`config.mk`:
```
export PLATFORM = asap7
export DESIGN_NAME = uart_rx_os
export DESIGN_NICKNAME = d
export VERILOG_FILES = /design/src/rtl/uart_rx_os.sv
export SDC_FILE = /design/constraint.sdc
export NUM_CORES = 1
export LEC_CHECK = 0
export BUFFER_PORTS_ARGS = -buffer_cell BUFx2_ASAP7_75t_R
export CORE_MARGIN = 3
export CORE_UTILIZATION = 45
export CORNER = BC
export DETAILED_ROUTE_END_ITERATION = 10
export GPL_TIMING_DRIVEN = 0
export PLACE_DENSITY = 0.7
export SLEW_MARGIN = 20
export SYNTH_ARGS = -nofsm -noshare
export SYNTH_HDL_FRONTEND = slang
export SYNTH_SLANG_ARGS = --single-unit
```
`constraint.sdc`:
```
# times in ps, capacitances in fF
create_clock -name clk -period 570 [get_ports clk]
set_input_delay 114 -clock clk [delete_from_list [all_inputs] [get_ports clk]]
set_output_delay 114 -clock clk [all_outputs]
set_load 0.5 [all_outputs]
```
`src/rtl/uart_rx_os.sv`:
```
// uart_rx_os: 16x oversampled UART receiver with 3-sample majority voting,
// parity/framing/break detection and a valid/ready RX FIFO.
module uart_rx_os #(
   parameter int CLK_FREQ   = 50_000_000,
   parameter int BAUD_RATE  = 115200,
   parameter int DATA_BITS  = 8,
   parameter int PARITY     = 0,
   parameter int STOP_BITS  = 1,
   parameter int FIFO_DEPTH = 8
) (
   input  logic                          clk,
   input  logic                          rst_n,
   input  logic                          rx,
   output logic [DATA_BITS-1:0]          rx_data,
   output logic                          rx_perr,
   output logic                          rx_ferr,
   output logic                          rx_valid,
   input  logic                          rx_ready,
   output logic                          overrun,
   output logic                          break_det,
   output logic [$clog2(FIFO_DEPTH):0]   fifo_count
);

   localparam int OS_DIV = CLK_FREQ / (BAUD_RATE * 16);
   localparam int TW     = (OS_DIV > 1) ? $clog2(OS_DIV) : 1;
   localparam int AW     = $clog2(FIFO_DEPTH);
   localparam int CW     = AW + 1;
   localparam int WW     = DATA_BITS + 2;

   if (DATA_BITS < 5 || DATA_BITS > 9) begin : g_err_db
      $error("uart_rx_os: DATA_BITS must be 5..9");
   end
   if (PARITY < 0 || PARITY > 2) begin : g_err_par
      $error("uart_rx_os: PARITY must be 0, 1 or 2");
   end
   if (STOP_BITS != 1 && STOP_BITS != 2) begin : g_err_stop
      $error("uart_rx_os: STOP_BITS must be 1 or 2");
   end
   if (FIFO_DEPTH < 2 || (1 << AW) != FIFO_DEPTH) begin : g_err_fifo
      $error("uart_rx_os: FIFO_DEPTH must be a power of 2, >= 2");
   end
   if (OS_DIV < 1) begin : g_err_div
      $error("uart_rx_os: CLK_FREQ too low for 16x oversampling");
   end

   typedef enum logic [2:0] {
      S_IDLE, S_START, S_DATA, S_PAR, S_STOP, S_BRKWAIT
   } state_t;

   state_t               r_state;
   state_t               w_next;
   logic                 r_rx_m;
   logic                 r_rx_s;
   logic                 r_rx_p;
   logic [TW-1:0]        r_tick_cnt;
   logic [3:0]           r_smp;
   logic                 r_s7;
   logic                 r_s8;
   logic [3:0]           r_bit_idx;
   logic [DATA_BITS-1:0] r_shift;
   logic                 r_par_rx;
   logic                 r_ferr;
   logic                 r_push;
   logic [WW-1:0]        r_word;
   logic                 r_break_det;
   logic                 r_overrun;
   logic [WW-1:0]        r_mem [FIFO_DEPTH];
   logic [AW-1:0]        r_wr_ptr;
   logic [AW-1:0]        r_rd_ptr;
   logic [CW-1:0]        r_count;

   logic                 w_start;
   logic                 w_tick;
   logic                 w_s9;
   logic                 w_s15;
   logic                 w_maj;
   logic                 w_last_data;
   logic                 w_last_stop;
   logic                 w_perr;
   logic                 w_zero;
   logic                 w_push_req;
   logic                 w_brk_req;
   logic [WW-1:0]        w_word;
   logic                 w_pop;
   logic                 w_full;
   logic                 w_wr;

   assign w_start     = (r_state == S_IDLE) && r_rx_p && !r_rx_s;
   assign w_tick      = (r_tick_cnt == TW'(OS_DIV - 1));
   assign w_s9        = w_tick && (r_smp == 4'd9);
   assign w_s15       = w_tick && (r_smp == 4'd15);
   assign w_maj       = (r_s7 & r_s8) | (r_s7 & r_rx_s) | (r_s8 & r_rx_s);
   assign w_last_data = (r_bit_idx == 4'(DATA_BITS - 1));
   assign w_last_stop = (r_bit_idx == 4'(STOP_BITS - 1));
   assign w_perr      = (PARITY != 0) &&
                        (r_par_rx != ((^r_shift) ^ (PARITY == 1)));
   assign w_zero      = (r_shift == '0) && ((PARITY == 0) || !r_par_rx);

   // Two-flop synchroniser plus a delayed copy for falling-edge detection
   always_ff @(posedge clk or negedge rst_n) begin
      if (!rst_n) begin
         r_rx_m <= 1'b1;
         r_rx_s <= 1'b1;
         r_rx_p <= 1'b1;
      end else begin
         r_rx_m <= rx;
         r_rx_s <= r_rx_m;
         r_rx_p <= r_rx_s;
      end
   end

   // Oversampling tick and sample-index counters, realigned on a start edge
   always_ff @(posedge clk or negedge rst_n) begin
      if (!rst_n) begin
         r_tick_cnt <= '0;
         r_smp      <= '0;
      end else if (w_start) begin
         r_tick_cnt <= '0;
         r_smp      <= '0;
      end else if (w_tick) begin
         r_tick_cnt <= '0;
         r_smp      <= r_smp + 4'd1;
      end else begin
         r_tick_cnt <= r_tick_cnt + TW'(1);
      end
   end

   // Capture samples 7 and 8; sample 9 is taken live for the vote
   always_ff @(posedge clk or negedge rst_n) begin
      if (!rst_n) begin
         r_s7 <= 1'b1;
         r_s8 <= 1'b1;
      end else if (w_tick) begin
         if (r_smp == 4'd7) r_s7 <= r_rx_s;
         if (r_smp == 4'd8) r_s8 <= r_rx_s;
      end
   end

   // FSM state register
   always_ff @(posedge clk or negedge rst_n) begin
      if (!rst_n) r_state <= S_IDLE;
      else        r_state <= w_next;
   end

   // FSM next-state logic
   always_comb begin
      w_next = r_state;
      unique case (r_state)
         S_IDLE:    if (w_start) w_next = S_START;
         S_START: begin
            if (w_s9 && w_maj) w_next = S_IDLE;
            else if (w_s15)    w_next = S_DATA;
         end
         S_DATA: begin
            if (w_s15 && w_last_data)
               w_next = (PARITY != 0) ? S_PAR : S_STOP;
         end
         S_PAR:     if (w_s15) w_next = S_STOP;
         S_STOP: begin
            if (w_brk_req)       w_next = S_BRKWAIT;
            else if (w_push_req) w_next = S_IDLE;
         end
         S_BRKWAIT: if (r_rx_s) w_next = S_IDLE;
         default:   w_next = S_IDLE;
      endcase
   end

   // FSM outputs: frame completion or break at a stop-bit vote
   always_comb begin
      w_push_req = 1'b0;
      w_brk_req  = 1'b0;
      w_word     = {r_ferr | ~w_maj, w_perr, r_shift};
      if (r_state == S_STOP && w_s9) begin
         if (r_bit_idx == 4'd0 && w_zero && !w_maj) w_brk_req = 1'b1;
         else if (w_last_stop)                      w_push_req = 1'b1;
      end
   end

   // Frame datapath: bit index, LSB-first shifter, parity and stop flags
   always_ff @(posedge clk or negedge rst_n) begin
      if (!rst_n) begin
         r_bit_idx <= '0;
         r_shift   <= '0;
         r_par_rx  <= 1'b0;
         r_ferr    <= 1'b0;
      end else if (w_start) begin
         r_bit_idx <= '0;
         r_shift   <= '0;
         r_par_rx  <= 1'b0;
         r_ferr    <= 1'b0;
      end else begin
         unique case (r_state)
            S_DATA: begin
               if (w_s9)
                  r_shift <= {w_maj, r_shift[DATA_BITS-1:1]};
               if (w_s15)
                  r_bit_idx <= w_last_data ? 4'd0 : r_bit_idx + 4'd1;
            end
            S_PAR: if (w_s9) r_par_rx <= w_maj;
            S_STOP: begin
               if (w_s9 && !w_maj) r_ferr <= 1'b1;
               if (w_s15)          r_bit_idx <= r_bit_idx + 4'd1;
            end
            default: ;
         endcase
      end
   end

   // Register the completed word and the break pulse
   always_ff @(posedge clk or negedge rst_n) begin
      if (!rst_n) begin
         r_push      <= 1'b0;
         r_word      <= '0;
         r_break_det <= 1'b0;
      end else begin
         r_push      <= w_push_req;
         r_break_det <= w_brk_req;
         if (w_push_req) r_word <= w_word;
      end
   end

   assign w_pop  = rx_valid && rx_ready;
   assign w_full = (r_count == CW'(FIFO_DEPTH));
   assign w_wr   = r_push && (!w_full || w_pop);

   // FIFO storage; a full FIFO still accepts a push that coincides with a pop
   always_ff @(posedge clk) begin
      if (w_wr) r_mem[r_wr_ptr] <= r_word;
   end

   // FIFO pointers, occupancy and overrun pulse
   always_ff @(posedge clk or negedge rst_n) begin
      if (!rst_n) begin
         r_wr_ptr  <= '0;
         r_rd_ptr  <= '0;
         r_count   <= '0;
         r_overrun <= 1'b0;
      end else begin
         if (w_wr)  r_wr_ptr <= r_wr_ptr + AW'(1);
         if (w_pop) r_rd_ptr <= r_rd_ptr + AW'(1);
         r_count   <= r_count + CW'(w_wr) - CW'(w_pop);
         r_overrun <= r_push && w_full && !w_pop;
      end
   end

   assign rx_valid   = (r_count != '0);
   assign rx_data    = rx_valid ? r_mem[r_rd_ptr][DATA_BITS-1:0] : '0;
   assign rx_perr    = rx_valid && r_mem[r_rd_ptr][DATA_BITS];
   assign rx_ferr    = rx_valid && r_mem[r_rd_ptr][DATA_BITS+1];
   assign fifo_count = r_count;
   assign overrun    = r_overrun;
   assign break_det  = r_break_det;

endmodule

```
`asap7_excerpts/config.mk`:
```
# Excerpt of asap7/config.mk
# A value set with ?= is a default, which the design's own settings replace.
export DONT_USE_CELLS          = *x1p*_ASAP7* *xp*_ASAP7*
export DONT_USE_CELLS          += SDF* ICG*
export PLACE_DENSITY ?= 0.60
export MIN_ROUTING_LAYER       ?= M2
export MIN_CLK_ROUTING_LAYER   ?= M4
export MAX_ROUTING_LAYER       ?= M7
```
`asap7_excerpts/tech.lef`:
```
# Excerpt of asap7/lef/asap7_tech_1x_201209.lef
LAYER M1
  TYPE ROUTING ;
  DIRECTION VERTICAL ;
  PITCH 0.036 ;
  WIDTH 0.018 ;
END M1
LAYER M2
  TYPE ROUTING ;
  DIRECTION HORIZONTAL ;
  WIDTH 0.018 ;
  PITCH 0.045 0.036 ;
END M2
LAYER M3
  TYPE ROUTING ;
  DIRECTION VERTICAL ;
  PITCH 0.036 ;
  WIDTH 0.018 ;
END M3
LAYER M4
  TYPE ROUTING ;
  DIRECTION HORIZONTAL ;
  PITCH 0.048 ;
  WIDTH 0.024 ;
END M4
LAYER M5
  TYPE ROUTING ;
  DIRECTION VERTICAL ;
  PITCH 0.048 ;
  WIDTH 0.024 ;
END M5
LAYER M6
  TYPE ROUTING ;
  DIRECTION HORIZONTAL ;
  PITCH 0.064 ;
  WIDTH 0.032 ;
END M6
LAYER M7
  TYPE ROUTING ;
  DIRECTION VERTICAL ;
  PITCH 0.064 ;
  WIDTH 0.032 ;
  TYPE ROUTING ;
  DIRECTION VERTICAL ;
END M7
# Excerpt of asap7/lef/asap7sc7p5t_28_R_1x_220121a.lef
SITE asap7sc7p5t
  CLASS CORE ;
  SIZE 0.054 BY 0.270 ;
END asap7sc7p5t
```
`asap7_excerpts/setRC.tcl`:
```
# Excerpt of asap7/setRC.tcl
# Resistance in kohm and capacitance in fF, per um of wire. Final timing uses extracted values instead.
set_layer_rc -layer M2 -resistance 4.62311E-02 -capacitance 1.84542E-01
set_layer_rc -layer M3 -resistance 3.63251E-02 -capacitance 1.53955E-01
set_layer_rc -layer M4 -resistance 2.03083E-02 -capacitance 1.89434E-01
set_layer_rc -layer M5 -resistance 1.93005E-02 -capacitance 1.71593E-01
set_layer_rc -layer M6 -resistance 1.18619E-02 -capacitance 1.76146E-01
set_layer_rc -layer M7 -resistance 1.25311E-02 -capacitance 1.47030E-01
set_wire_rc -signal -resistance 3.23151E-02 -capacitance 1.73323E-01
set_wire_rc -clock -resistance 5.13971E-02 -capacitance 1.44549E-01
```
`asap7_excerpts/cells.lib`:
```
/* Excerpt of the cell library that the flow read, with its values unchanged. Cells: for some kinds
   of gate, the type with the most instances after synthesis of the first run. It also covers part
   of the worst setup path after synthesis of the first run. Delay tables are given for some arcs of
   that path. Of an arc's conditions, only those that set its delay on the path are kept. Further
   tables are examples, with their first few index points only. All files have the units and
   conditions of the first. Everything else is left out. */
/* asap7/lib/NLDM/asap7sc7p5t_INVBUF_RVT_FF_nldm_220122.lib.gz */
library (asap7sc7p5t_INVBUF_RVT_FF_nldm_211120) {
  delay_model : table_lookup;
  capacitive_load_unit (1,ff);
  leakage_power_unit : "1pW";
  time_unit : "1ps";
  voltage_unit : "1V";
  input_threshold_pct_fall : 50;
  input_threshold_pct_rise : 50;
  nom_temperature : 0;
  nom_voltage : 0.77;
  output_threshold_pct_fall : 50;
  output_threshold_pct_rise : 50;
  slew_lower_threshold_pct_fall : 10;
  slew_lower_threshold_pct_rise : 10;
  slew_upper_threshold_pct_fall : 90;
  slew_upper_threshold_pct_rise : 90;
  operating_conditions (PVT_0P77V_0C) {
    process : 1;
    temperature : 0;
    voltage : 0.77;
  }
  cell (INVx1_ASAP7_75t_R) {
    area : 0.04374;
    leakage_power () {
      value : 32.6162;
    }
    pin (Y) {
      direction : output;
      function : "!A";
    }
    pin (A) {
      direction : input;
      capacitance : 0.683716;
    }
  }
}
/* asap7/lib/NLDM/asap7sc7p5t_OA_RVT_FF_nldm_211120.lib.gz */
library (asap7sc7p5t_OA_RVT_FF_nldm_211120) {
  lu_table_template (delay_template_7x7_x1) {
    variable_1 : input_net_transition;
    variable_2 : total_output_net_capacitance;
  }
  cell (OA211x2_ASAP7_75t_R) {
    area : 0.11664;
    pin (Y) {
      direction : output;
      function : "(A1 * B * C) + (A2 * B * C)";
      timing () {
        related_pin : "C";
        timing_sense : positive_unate;
        timing_type : combinational;
        when : "(A1 * A2 * B)";
        cell_fall (delay_template_7x7_x1) {
          index_1 ("5, 10, 20, 40, 80, 160, 320");
          index_2 ("1.44, 2.88, 5.76, 11.52, 23.04, 46.08, 92.16");
          values ( \
            "27.1437, 30.0481, 34.6625, 42.3958, 56.3538, 83.3534, 137.074", \
            "28.6706, 31.5883, 36.2155, 43.9349, 57.895, 84.929, 138.605", \
            "31.9513, 34.8739, 39.486, 47.2416, 61.2327, 88.2592, 141.959", \
            "39.046, 41.9706, 46.5695, 54.2892, 68.2576, 95.2904, 148.977", \
            "51.105, 54.2167, 59.0118, 66.8086, 80.8461, 107.709, 161.442", \
            "68.6112, 72.0345, 77.2663, 85.5249, 99.8177, 126.838, 180.398", \
            "94.7547, 98.6063, 104.514, 113.382, 128.08, 155.176, 208.584" \
          );
        }
      }
    }
    pin (A1) {
      direction : input;
      capacitance : 0.541166;
    }
    pin (A2) {
      direction : input;
      capacitance : 0.570419;
    }
    pin (B) {
      direction : input;
      capacitance : 0.437017;
    }
    pin (C) {
      direction : input;
      capacitance : 0.447261;
    }
  }
  cell (OA21x2_ASAP7_75t_R) {
    area : 0.10206;
    leakage_power () {
      value : 118.393;
    }
    pin (Y) {
      direction : output;
      function : "(A1 * B) + (A2 * B)";
    }
    pin (A1) {
      direction : input;
      capacitance : 0.618357;
    }
    pin (A2) {
      direction : input;
      capacitance : 0.64849;
    }
    pin (B) {
      direction : input;
      capacitance : 0.636321;
    }
  }
}
/* asap7/lib/NLDM/asap7sc7p5t_SIMPLE_RVT_FF_nldm_211120.lib.gz */
library (asap7sc7p5t_SIMPLE_RVT_FF_nldm_250407) {
  lu_table_template (delay_template_7x7) {
    variable_1 : input_net_transition;
    variable_2 : total_output_net_capacitance;
  }
  cell (AND2x2_ASAP7_75t_R) {
    area : 0.08748;
    cell_leakage_power : 91.3895;
    leakage_power () {
      value : 91.3895;
    }
    pin (Y) {
      direction : output;
      function : "(A * B)";
    }
    pin (A) {
      direction : input;
      capacitance : 0.565527;
    }
    pin (B) {
      direction : input;
      capacitance : 0.577011;
    }
  }
  cell (AND3x1_ASAP7_75t_R) {
    area : 0.08748;
    pin (Y) {
      direction : output;
      function : "(A * B * C)";
      timing () {
        related_pin : "C";
        timing_sense : positive_unate;
        timing_type : combinational;
        cell_fall (delay_template_7x7) {
          index_1 ("5, 10, 20, 40, 80, 160, 320");
          index_2 ("0.72, 1.44, 2.88, 5.76, 11.52, 23.04, 46.08");
          values ( \
            "11.4215, 13.3751, 16.9057, 23.6723, 37.0274, 63.6743, 116.904", \
            "13.1027, 15.0537, 18.5917, 25.3606, 38.7264, 65.3638, 118.613", \
            "15.9746, 17.9579, 21.5274, 28.2997, 41.6746, 68.3109, 121.508", \
            "20.0091, 22.0642, 25.6933, 32.5355, 45.9396, 72.5796, 125.792", \
            "25.5281, 27.711, 31.4229, 38.2771, 51.6962, 78.3985, 131.616", \
            "33.1798, 35.5966, 39.5165, 46.4319, 59.8208, 86.5019, 139.816", \
            "44.1841, 46.9954, 51.2825, 58.402, 71.8316, 98.5371, 151.861" \
          );
        }
      }
    }
    pin (A) {
      direction : input;
      capacitance : 0.653322;
    }
    pin (B) {
      direction : input;
      capacitance : 0.612447;
    }
    pin (C) {
      direction : input;
      capacitance : 0.645417;
    }
  }
  cell (NAND2x1_ASAP7_75t_R) {
    area : 0.08748;
    cell_leakage_power : 73.0228;
    leakage_power () {
      value : 73.0228;
    }
    pin (Y) {
      direction : output;
      function : "(!A) + (!B)";
    }
    pin (A) {
      direction : input;
      capacitance : 1.07898;
    }
    pin (B) {
      direction : input;
      capacitance : 1.08055;
    }
  }
  cell (OR3x1_ASAP7_75t_R) {
    area : 0.08748;
    pin (Y) {
      direction : output;
      function : "(A) + (B) + (C)";
      timing () {
        related_pin : "C";
        timing_sense : positive_unate;
        timing_type : combinational;
        cell_fall (delay_template_7x7) {
          index_1 ("5, 10, 20, 40, 80, 160, 320");
          index_2 ("0.72, 1.44, 2.88, 5.76, 11.52, 23.04, 46.08");
          values ( \
            "19.7481, 22.3152, 26.5745, 33.9556, 47.627, 74.3527, 127.546", \
            "20.6325, 23.1986, 27.4568, 34.8433, 48.5186, 75.2448, 128.466", \
            "22.3352, 24.8895, 29.1497, 36.5426, 50.231, 76.9363, 130.167", \
            "24.8863, 27.5249, 31.9081, 39.4055, 53.1461, 79.8719, 133.097", \
            "28.8688, 31.6153, 36.1276, 43.787, 57.6517, 84.5071, 137.781", \
            "35.5537, 38.5003, 43.2339, 51.0964, 65.1403, 92.0723, 145.468", \
            "46.9844, 50.262, 55.4162, 63.687, 78.1133, 105.19, 158.615" \
          );
        }
      }
    }
    pin (A) {
      direction : input;
      capacitance : 0.653695;
    }
    pin (B) {
      direction : input;
      capacitance : 0.613187;
    }
    pin (C) {
      direction : input;
      capacitance : 0.646268;
    }
  }
}
/* asap7/lib/NLDM/asap7sc7p5t_SEQ_RVT_FF_nldm_220123.lib */
library (asap7sc7p5t_SEQ_RVT_FF_nldm_220123) {
  power_lut_template (passive_power_template_7x1) {
    variable_1 : input_transition_time;
  }
  cell (DFFHQNx1_ASAP7_75t_R) {
    area : 0.2916;
    leakage_power () {
      value : 150.698;
    }
    pin (QN) {
      direction : output;
      function : "IQN";
    }
    pin (CLK) {
      direction : input;
      capacitance : 0.52201;
      internal_power () {
        when : "(!D * !QN)";
        fall_power (passive_power_template_7x1) {
          index_1 ("5, 10, 20");
          values ( \
            "0.729938, 0.724046, 0.718802" \
          );
        }
      }
    }
    pin (D) {
      direction : input;
      capacitance : 0.62135;
    }
    ff (IQN,IQNN) {
      clocked_on : "CLK";
      next_state : "!D";
    }
  }
}
```
* Use of the excerpt's cells after synthesis of the first run
Cells by type:
- NAND2x1 | number 94, area of all instances 8.223 um^2
- INVx1 | number 80, area of all instances 3.499 um^2
- DFFHQNx1 | number 72, area of all instances 20.995 um^2
- OA21x2 | number 50, area of all instances 5.103 um^2
- OA211x2 | number 46, area of all instances 5.365 um^2
- AND2x2 | number 43, area of all instances 3.762 um^2
- AND3x1 | number 33, area of all instances 2.887 um^2
- OR3x1 | number 27, area of all instances 2.362 um^2
- types not in the excerpt (32) | number 219, area of all instances 38.068 um^2
- all cells | number 664, area of all instances 90.265 um^2

* Worst setup path after synthesis of the first run, arc by arc
OpenSTA, ideal clock, no wires.
Launch: path type register to output, clock arrival at the launching flip-flop 0.0 ps
Arc by arc:
- DFFASRHQNx1 | timing arc CLK->QN, edges rise->rise, slew at the input 0.0 ps, fanout 2, load capacitance 1.15 fF, arc delay 37.6 ps, output arrival 37.6 ps
- BUFx2 | timing arc A->Y, edges rise->rise, slew at the input 16.5 ps, fanout 10, load capacitance 7.78 fF, arc delay 25.3 ps, output arrival 62.8 ps
- BUFx2 | timing arc A->Y, edges rise->rise, slew at the input 26.0 ps, fanout 10, load capacitance 10.79 fF, arc delay 31.4 ps, output arrival 94.2 ps
- NAND2x1 | timing arc B->Y, edges rise->fall, slew at the input 34.9 ps, fanout 1, load capacitance 0.44 fF, arc delay 7.4 ps, output arrival 101.7 ps
- OA211x2 | timing arc C->Y, edges fall->fall, slew at the input 10.2 ps, fanout 1, load capacitance 0.65 fF, arc delay 27.1 ps, output arrival 128.8 ps
- OR3x1 | timing arc C->Y, edges fall->fall, slew at the input 9.2 ps, fanout 1, load capacitance 0.63 fF, arc delay 20.2 ps, output arrival 149.0 ps
- AND3x1 | timing arc C->Y, edges fall->fall, slew at the input 8.2 ps, fanout 1, load capacitance 0.50 fF, arc delay 11.9 ps, output arrival 160.9 ps
At the end point: arrival time 160.9 ps, required time 456.0 ps, setup slack 295.1 ps

==> impl_results.md, run 1 <==
- Cts bufs inserted: 17
- Vias: 6,130
- Area delta synth->final: 13.3%
- Port bufs: 19
- Gr usage total: under 10%
- Core Rows: 51
- Final period util: between 60 and 70%
- Synth area leaders: DFFHQNx1 (23%), DFFASRHQNx1 (22%), NAND2x1 (9.1%), OA211x2 (5.9%), OA21x2 (5.7%)
- Skew final: about 4.5 ps
- Vias in the first global route: about 5.5k
- Cells after Synth: 664
- Synth area leader: DFFHQNx1
- Top-count cell post-synth: NAND2x1
- Startpoint class of the critical path: register
- Worst Path Max Fanout: 10
- Final setup margin: about 200 ps
- Maximum clock path buffer count: 2
- Global-route wire length before repair: around 2.8 mm
- Critical path arrival: about 260 ps
- Gr ovfl total: 0
- Syn Area/Cell: ~0.14 µm²
- Final antenna-violating net count: 0
- Clock insertion delay at the later pin of the skew report: between 60 and 70 ps
- CP Class: reg2out
- Post-Place Worst Slack: around 260 ps
- #FFs+latches synth: around 120
- HPWL after DPL: roughly 1.3 mm
- P_leak: between 60 and 70 nW
- Largest net degree at the start of global routing: 53
- CTS clk-pin slew, worst paths: ~11 ps
- RSZ-0062 raised after global routing: no
- Share of layout cells above drive strength 1: between 30% and 40%
- Number of I/O pins: 21
- Max Fclk: around 2700 MHz
- Synth cell count leaders: NAND2x1 (94), INVx1 (80), DFFHQNx1 (72)
- Via-to-Cell Ratio: about 7.1
- Initial Utilization: 46.5%
- Util after Layout: between 50 and 60%
- Post-synth top area share: between 20% and 30%
- Clock root buffer: BUFx4
- DRC violations left: 0
- H-tree depth: 4
- Slew @ Worst Pin: 190 ps
- Maximum vdd drop: roughly 3.5 mV
- Run status: completed
- DIE AREA: around 410 µm²
- Post-route minimum period: 372 ps
- Leading register cell type out of synthesis: DFFHQNx1
- DRT Pass-1 Iters: 4
- Max Slew Vio Count: 0
- Hold Buf Count CTS: 0
- Crit. End Element: output pin
- Hold Vio Cnt, Final: 0
- Worst endpoint required time: ~460 ps
- Synth Warn #: 1
- HP Class: reg2reg
- Cell Area, Synth: approximately 90 µm²
- Clk sinks: roughly 120
- Wire length per cell: roughly 2.0 µm
- Unique masters post-synth: 40
- Final wirelength: between 1.5 and 2 mm
- Setup TNS: 0 ps
- Final nets: approximately 760
- Core area: between 150 and 200 µm²
- Postcts setup bufs: 0
- TritonCTS clock tree: built
- Gpl congestion: 0.545
- Asr flop ratio synth: 41.9%
- Post-CTS Resized: 0
- Chip height: 20.2 µm
- Rel. slew slack: 40.6%
- Filler cells: between 900 and 1k
- Chip width: approximately 20 µm
- Max Cap Viol: 0
- Inserted Diodes: 0
- Register area share after synthesis: 45.1%
- Pwr dens: between 10,000 and 15,000 nW/µm²
- Starting DRC count in detailed routing: approximately 150
- Endpoints failing setup: 0
-- where the power goes --
| part | internal (mW) | switching (mW) |
|---|---|---|
| logic | 0.196 | 0.176 |
| registers | 0.317 | 0.0231 |
| clock network | 0.238 | 0.144 |
| total | 0.751 | 0.343 |
-- state kept, by name (all words and copies together) (netlist names), 4 cells and up --
name / cells
r_bit_idx: 4
r_tick_cnt: 5
r_shift: 8
r_smp: 4
r_word: 9
r_mem: 72
fifo_count: 4
-- final cells by class --
| cell class | count | area (µm²) | area share (%) |
|---|---|---|---|
| tie cells | 53 | 2.32 | 2.27 |
| flip-flops and latches | 124 | 40.7 | 39.8 |
| repair buffers | 19 | 1.39 | 1.35 |
| inverters | 80 | 3.50 | 3.42 |
| multi-input cells | 413 | 42.1 | 41.2 |
| well taps | 102 | 2.97 | 2.91 |
| clock inverters | 9 | 0.700 | 0.684 |
| plain buffers | 45 | 3.88 | 3.79 |
| clock buffers | 23 | 4.69 | 4.59 |
-- worst paths after layout --
kind / from / endpoint / slack [ps] / depth (start not counted)
hold / removal: r_rx_m$_DFF_PN1_ / r_rx_s$_DFF_PN1_ / 29 / 1
setup / recovery: r_rd_ptr[0]$_DFFE_PN0P_ / rx_data[4] / 198 / 7
hold reg to reg: r_rx_m$_DFF_PN1_ / r_rx_s$_DFF_PN1_ / 29 / 1
setup reg to reg: fifo_count[1]$_DFF_PN0_ / fifo_count[2]$_DFF_PN0_ / 321 / 9
max in group asynchronous: rst_n / r_rx_s$_DFF_PN1_ / 404 / 1
min in group asynchronous: rst_n / fifo_count[2]$_DFF_PN0_ / 81 / 1
-- critical path, cell delays in order, from the launching register on --
cell         delay (ps)
DFFASRHQNx1          41
BUFx2                28
BUFx2                34
NAND2x1               9
OA211x2              31
OR3x1                22
AND3x1               13
BUFx2                13
-- per-stage QoR --
step	instance area (µm²)	std cells	hold slack (ps)	power, mW
after floorplan	92.5	715	30.8	0.639
after global placement	96.9	836	31.3	0.717
after detailed placement	96.9	836	31.7	0.722
after CTS	102	868	29.6	1.10
after global routing	102	868	30.9	1.13
final	102	868	29.4	1.09
-- layer usage --
layer  wire [µm]  GRT usage [%]
M2           712           12.4
M3           863           10.3
M4           175           1.82
M5            22           1.05
M6             0              0
M7             0              0
-- cells by family after synthesis --
logic type,count (synthesis),synth area share (%)
AOI/OAI and AO/OA,155,19.3
and+or+nand+nor,243,24.6
DFF,124,45.1
buffers and inverters,125,8.17
other,2,0.0969
adders and majority gates,2,0.372
xor gates and xnor gates,13,2.31
-- cell usage in the layout (no fill, tap or decap), types with 27 or more instances in the layout --
cell type     n
AOI21x1      37
TIEHIx1      52
AND2x2       43
DFFHQNx1     72
OA211x2      46
DFFASRHQNx1  52
OA21x2       50
OR3x1        27
AND3x1       33
INVx1        82
BUFx2        52
NAND2x1      94
Note: power is estimated with default switching activity, not from simulation.
==> inputs of run 2 (changes only) <==
--- a/config.mk
+++ b/config.mk
@@ -11,7 +11,7 @@
 export CORNER = BC
 export DETAILED_ROUTE_END_ITERATION = 10
 export GPL_TIMING_DRIVEN = 0
-export PLACE_DENSITY = 0.7
+export PLACE_DENSITY = 0.72
 export SLEW_MARGIN = 20
 export SYNTH_ARGS = -nofsm -noshare
 export SYNTH_HDL_FRONTEND = slang
==> constraint.sdc (replaced) <==
# times in ps, capacitances in fF
create_clock -name clk -period 320 [get_ports clk]
set_input_delay 64 -clock clk [delete_from_list [all_inputs] [get_ports clk]]
set_output_delay 64 -clock clk [all_outputs]
set_load 0.5 [all_outputs]
==> run 2 against run 1 <==
Net effect:
- via count grew 0.24%
- count of clock-buffer cells in the layout unchanged
- utilization up 0.55 points
- wire length is 1.7% lower
- hold slack worse by 17 ps
- largest power group unchanged
- clock power is 98% higher
- global-route usage is 0.082 points lower
- design area grew 1.0%
- die area is the same
- worst setup slack worse by 190 ps
==> impl_results.md, run 2 (same netlist as run 1, synthesis figures left out) <==
- Run status: completed (unchanged)
- Largest net degree at the start of global routing: 53 (unchanged)
- Worst R2R Start: fifo_count[1]$_DFF_PN0_ (unchanged)
- Commonest non-fill, non-tap cell in the layout: NAND2x1 (unchanged)
- Starting DRC count in detailed routing: 147 (was 152)
- Initial Utilization: 46.5% (unchanged)
- Wire length per cell: 2.01 µm (was 2.04 µm)
- Clock insertion delay at the later pin of the skew report: 63 ps (about the same)
- DIE AREA: 407 µm² (unchanged)
- Gpl congestion: 0.549 (was 0.545)
- DP Area: 96.9 µm² (unchanged)
- Core area: 194 µm² (unchanged)
- CTS clk-pin slew, worst paths: 12 ps (was 11 ps)
- Final period util: between 90% and 100%
- Reg2reg end: fifo_count[2]$_DFF_PN0_ (unchanged)
- CP endpoint: rx_data[0] (was rx_data[4])
- HPWL after DPL: 1.26 mm (about the same)
- Rel. slew slack: 46.2% (was 40.6%)
- RSZ-0062 raised after global routing: no (unchanged)
- Gr ovfl total: 0 (unchanged)
- DRC violations left: 0 (unchanged)
- Util after Layout: 53.2% (was 52.7%)
- Crit. End Element: output pin (unchanged)
- Final nets: 759 (was 758)
- Global-route wire length before repair: 2.78 mm (was 2.79 mm)
- TritonCTS clock tree: built (unchanged)
- Postcts setup bufs: 0 (unchanged)
- Final antenna-violating net count: 0 (unchanged)
- Setup TNS: 0 ps (unchanged)
- CP Class: reg2out (unchanged)
- H-tree depth: 4 (unchanged)
- Critical path arrival: 244 ps (was 258 ps)
- Skew final: 5.89 ps (was 4.45 ps)
- Maximum vdd drop: 6.54 mV (was 3.47 mV)
- Port bufs: 19 (unchanged)
- Share of layout cells above drive strength 1: 34.7% (was 34.3%)
- Worst Path Max Fanout: 10 (unchanged)
- Endpoints failing setup: 0 (unchanged)
- Area occupied by multi-input gates: 42.1 µm² (unchanged)
- Maximum clock path buffer count: 2 (unchanged)
- Reg2Reg Setup Slack: 69 ps (was 321 ps)
- Post-Route Hold Slack: 12.8 ps (was 29.4 ps)
- Post-route minimum period: slightly above 300 ps
- Pwr dens: 19,700 nW/µm² (was 10,700 nW/µm²)
- P_leak: 68.9 nW (was 68.0 nW)
- Final wirelength: 1.74 mm (was 1.77 mm)
- Crit path launch: r_rd_ptr[0]$_DFFE_PN0P_ (unchanged)
- Chip width: 20.2 µm (unchanged)
- DRT Pass-1 Iters: 5 (was 4)
- Area delta synth->final: 14.5% (was 13.3%)
- Vias in the first global route: 5,635 (was 5,478)
- Post-route cell area: 103 µm² (was 102 µm²)
- Cts bufs inserted: 17 (unchanged)
- Worst reg2reg path depth: 9 (unchanged)
- Most frequent cells in the layout: NAND2x1 (94), INVx1 (80), DFFHQNx1 (72) (was NAND2x1 (94), INVx1 (82), DFFHQNx1 (72))
- Fin cells: 869 (was 868)
- Max Slew Vio Count: 0 (unchanged)
- Core Rows: 51 (unchanged)
- Max Fclk: around 3200 MHz
- Chip height: 20.2 µm (unchanged)
- Clock root buffer: BUFx4 (unchanged)
- HP Class: in2reg (was reg2reg)
- Gr usage total: 5.19% (was 5.27%)
- Filler cells: 935 (was 966)
- Inserted Diodes: 0 (unchanged)
- Worst endpoint required time: 256 ps (was 456 ps)
- Vias: 6,145 (was 6,130)
- Hold Vio Cnt, Final: 0 (unchanged)
- Via-to-Cell Ratio: 7.07 (was 7.06)
- Slew @ Worst Pin: 172 ps (was 190 ps)
- Placed insts: 836 (unchanged)
- Number of I/O pins: 21 (unchanged)
- Flip-flop and latch area: 40.7 µm² (unchanged)
- Clk sinks: 124 (unchanged)
- Largest register FFs: 72 (unchanged)
- Startpoint class of the critical path: register (unchanged)
- Max Cap Viol: 0 (unchanged)
- Largest register by flop count: r_mem (unchanged)
- Top Registers: r_mem x72, r_word x9, r_shift x8 (unchanged)
[run 2: where the power goes]
group	switching, mW	total (mW)	internal, mW
sequential	0.0423	0.606	0.564
combinational	0.314	0.670	0.356
clock	0.272	0.756	0.483
[run 2: metrics by stage]
stage                     total power, mW  worst slack, ps
after global placement               1.28             66.1
after detailed placement             1.28             64.4
after global routing                 2.08             4.56
after CTS                            2.03             4.14
after floorplan                      1.14             87.9
final                                2.03             12.2
[run 2: critical path, cell delays in order, from the launching register on]
cell and delay (ps):
DFFASRHQNx1 42, BUFx3 24, BUFx4f 25, NAND2x1 8, OA211x2 28, OR3x1 22, AND3x1 14, BUFx2 13
[run 2: final cells by class]
cell class | instances | area share, %
Buffer | 45 | 3.89
Clock buffer | 23 | 5.05
Clock inverter | 9 | 0.988
Inverter | 80 | 3.39
Multi-Input combinational cell | 413 | 40.7
Sequential cell | 124 | 39.4
Tap cell | 102 | 2.88
Tie cell | 53 | 2.24
Timing Repair Buffer | 20 | 1.41
[run 2: what timing repair did]
item | in CTS | in global routing
endpoints found under the setup margin | 7 | 9
hold buffers | 0 | 1
endpoints found under the hold margin | 0 | 1
gates resized for setup | 3 | 4
[run 2: worst min-delay path by stage]
stage,startpoint,to,slack (ps),cells after the start
floorplan,r_rx_m$_DFF_PN1_,r_rx_s$_DFF_PN1_,31,1
global placement,r_rx_m$_DFF_PN1_,r_rx_s$_DFF_PN1_,31,1
detailed placement,r_rx_m$_DFF_PN1_,r_rx_s$_DFF_PN1_,32,1
CTS,rx,r_rx_m$_DFF_PN1_,0.03,1
global route,rx,r_rx_m$_DFF_PN1_,10,2
finish,rx,r_rx_m$_DFF_PN1_,13,2
[run 2: layer usage]
layer / vias up / global-route usage [%] / routed length, µm
M1: 2341 / - / -
M2: 3437 / 11.9 / 687
M3: 334 / 10.4 / 864
M4: 33 / 1.59 / 164
M5: 0 / 1.17 / 28
M6: 0 / 0 / 0
M7: - / 0 / 0
==> inputs of run 3 (changes only) <==
--- a/config.mk
+++ b/config.mk
@@ -7,11 +7,13 @@
 export LEC_CHECK = 0
 export BUFFER_PORTS_ARGS = -buffer_cell BUFx2_ASAP7_75t_R
 export CORE_MARGIN = 3
-export CORE_UTILIZATION = 45
+export CORE_UTILIZATION = 30
 export CORNER = BC
 export DETAILED_ROUTE_END_ITERATION = 10
 export GPL_TIMING_DRIVEN = 0
-export PLACE_DENSITY = 0.72
+export PLACE_DENSITY = 0.55
+export RECOVER_POWER = 100
+export SKIP_LAST_GASP = 1
 export SLEW_MARGIN = 20
 export SYNTH_ARGS = -nofsm -noshare
 export SYNTH_HDL_FRONTEND = slang
==> run 3 against run 2 <==
Net effect:
- combinational power grew 3%
- wire length grew 10%
- register-to-register slack lost 6 ps
- final cell count grew 2.8%
- power grew 1.4%
- design area grew 0.15%
- worst setup slack lost 2.7 ps
- global-route usage shrank 0.87 points
- sequential share of layout area shrank 0.061 points
- die area grew 34%
- critical path type unchanged
- critical endpoint is now rx_ferr
==> impl_results.md, run 3 (same netlist as run 1, synthesis figures left out) <==
- Via-to-Cell Ratio: 6.67 (was 7.07)
- Fin cells: 893 (was 869)
- Max Fclk: 3220 MHz (was 3250 MHz)
- Int Power: 1.43 mW (was 1.40 mW)
- Vias: 5,955 (was 6,145)
- Rel. slew slack: 32.6% (was 46.2%)
- Maximum vdd drop: 4.97 mV (was 6.54 mV)
- Chip width: 23.3 µm (was 20.2 µm)
- Run status: completed (unchanged)
- Port bufs: 19 (unchanged)
- Number of I/O pins: 21 (unchanged)
- Final nets: 759 (unchanged)
- Post-route cell area: 103 µm² (about the same)
- Maximum clock path buffer count: 2 (unchanged)
- Placed insts: 860 (was 836)
- Most frequent cells in the layout: NAND2x1 (94), INVx1 (80), DFFHQNx1 (72) (unchanged)
- Cts bufs inserted: 17 (unchanged)
- CP max stage cell: DFFASRHQNx1 (unchanged)
- Commonest non-fill, non-tap cell in the layout: NAND2x1 (unchanged)
- Max Slew Vio Count: 0 (unchanged)
- M4 WL post-DR: 112 µm (was 164 µm)
- HP Class: in2reg (unchanged)
- Post-Place Worst Slack: 55.3 ps (was 64.4 ps)
- Switch Pwr: 0.627 mW (was 0.628 mW)
- Inserted Diodes: 0 (unchanged)
- Slew @ Worst Pin: 216 ps (was 172 ps)
- Slowest stage delay, CP: 44 ps (was 42 ps)
- Final antenna-violating net count: 0 (unchanged)
- Post-route minimum period: 311 ps (was 308 ps)
- DP Area: 97.6 µm² (was 96.9 µm²)
- Starting DRC count in detailed routing: 118 (was 147)
- Postcts setup bufs: 0 (unchanged)
- Critical path arrival: 247 ps (was 244 ps)
- P_leak: 67.9 nW (was 68.9 nW)
- Largest net degree at the start of global routing: 53 (unchanged)
- Area delta synth->final: 14.6% (was 14.5%)
- Endpoints failing setup: 0 (unchanged)
- Largest register FFs: 72 (unchanged)
- Cell family with most CP delay: buffers and inverters (unchanged)
- Final wirelength: 1.92 mm (was 1.74 mm)
- Clock root buffer: BUFx4 (unchanged)
- Core Rows: 63 (was 51)
- Max Cap Viol: 0 (unchanged)
- DIE AREA: 545 µm² (was 407 µm²)
- M3 wire len: 946 µm (was 864 µm)
- Clk network pwr share: 37.1% (was 37.2%)
- Total power: 2.06 mW (was 2.03 mW)
- CP cell instances: BUFx4f > BUFx12f > NAND2x1 > OA211x2 > OR3x1 > AND3x1 > BUFx2 (was BUFx3 > BUFx4f > NAND2x1 > OA211x2 > OR3x1 > AND3x1 > BUFx2)
- Worst Path Max Fanout: 10 (unchanged)
- RSZ-0062 raised after global routing: yes (was no)
- Hold Vio Cnt, Final: 0 (unchanged)
- Pwr dens: 19,900 nW/µm² (was 19,700 nW/µm²)
- Crit. End Element: output pin (unchanged)
- M2 Wirelength: 835 µm (was 687 µm)
- Startpoint class of the critical path: register (unchanged)
- Sequential share of power: 29.4% (was 29.8%)
- Top Registers: r_mem x72, r_word x9, r_shift x8 (unchanged)
- Critical path buffers and inverters: 3 (unchanged)
- Clk sinks: 124 (unchanged)
- Vias in the first global route: 5,421 (was 5,635)
- Wire length per cell: 2.15 µm (was 2.01 µm)
- DRC violations left: 0 (unchanged)
- Gpl congestion: 0.538 (was 0.549)
- HPWL after DPL: 1.33 mm (was 1.26 mm)
- H-tree depth: 4 (unchanged)
- DRT Pass-1 Iters: 3 (was 5)
- Largest register by flop count: r_mem (unchanged)
- Share of layout cells above drive strength 1: 34.6% (was 34.7%)
- Clock insertion delay at the later pin of the skew report: 64 ps (was 63 ps)
- CP Class: reg2out (unchanged)
- Sw Ratio: 30.4% (was 30.9%)
- Final setup margin: 9.49 ps (was 12.2 ps)
- Logic gate share of total power: 33.5% (was 33.0%)
- Final period util: 97.0% (was 96.2%)
- Worst endpoint required time: 256 ps (about the same)
- TritonCTS clock tree: built (unchanged)
- Chip height: 23.3 µm (was 20.2 µm)
- Gr usage total: 4.32% (was 5.19%)
- Global-route wire length before repair: 2.96 mm (was 2.78 mm)
- Gr ovfl total: 0 (unchanged)
- Initial Utilization: 30.7% (was 46.5%)
- Core area: 294 µm² (was 194 µm²)
- Skew final: 5.94 ps (was 5.89 ps)
- CTS clk-pin slew, worst paths: 13 ps (was 12 ps)
-- run 3: worst reg2reg max path: cells and delay by family (launching register included) --
| family | cells | stage delay, ps |
|---|---|---|
| buf+inv | 3 | 85 |
| simple gates | 3 | 83 |
| flops | 1 | 56 |
| compound gates | 1 | 16 |
-- run 3: layer usage --
layer  GRT usage, %  vias up  share of wire (%)
M6                0        0                  0
M1                -     2341                  -
M2             9.99     3405                 43
M7                0        -                  0
M4             1.54       29                5.8
M5            0.825        0                1.4
M3             8.56      180                 49
-- run 3: final cells by class --
class / count / area, µm²
inverters: 80 / 3.50
clock buffers: 26 / 5.57
clock inverters: 6 / 0.496
flip-flops and latches: 124 / 40.7
multi-input cells: 413 / 42.1
repair buffers: 20 / 1.46
well taps: 126 / 3.67
fillers: 1404 / 190
tie cells: 53 / 2.32
plain buffers: 45 / 3.67
-- run 3: power by group through the flow --
stage	Combinational [mW]	Sequential, mW	Clock (mW)
global route	0.724	0.609	0.793
finish	0.690	0.605	0.764
global placement	0.673	0.620	0
floorplan	0.523	0.614	0
CTS	0.685	0.606	0.771
detailed placement	0.676	0.620	0
-- run 3: timing repair --
action	in CTS	in global routing
endpoints found under the setup margin	9	9
endpoints found under the hold margin	1	0
hold buffers	1	0
gates resized for setup	7	5
-- run 3: worst paths after layout --
check,start,end,slack [ps],depth (start not counted)
min in group asynchronous,rst_n,fifo_count[2]$_DFF_PN0_,25,1
max in group asynchronous,rst_n,r_rx_p$_DFF_PN1_,196,1
min reg2reg,r_rx_m$_DFF_PN1_,r_rx_s$_DFF_PN1_,31,1
max,r_rd_ptr[0]$_DFFE_PN0P_,rx_ferr,9,7
max reg2reg,r_state[1]$_DFFE_PN0P_,r_word[7]$_DFFE_PN0P_,63,7
min,rx,r_rx_m$_DFF_PN1_,12,2
-- run 3: stage by stage --
step	TNS (ps)	hold WS [ps]	util, %
finish	0	11.5	35.2
global route	-1.60	8.50	35.2
CTS	0	10.2	35.3
detailed placement	0	32.4	33.2
global placement	0	32.0	33.2
floorplan	0	30.8	-
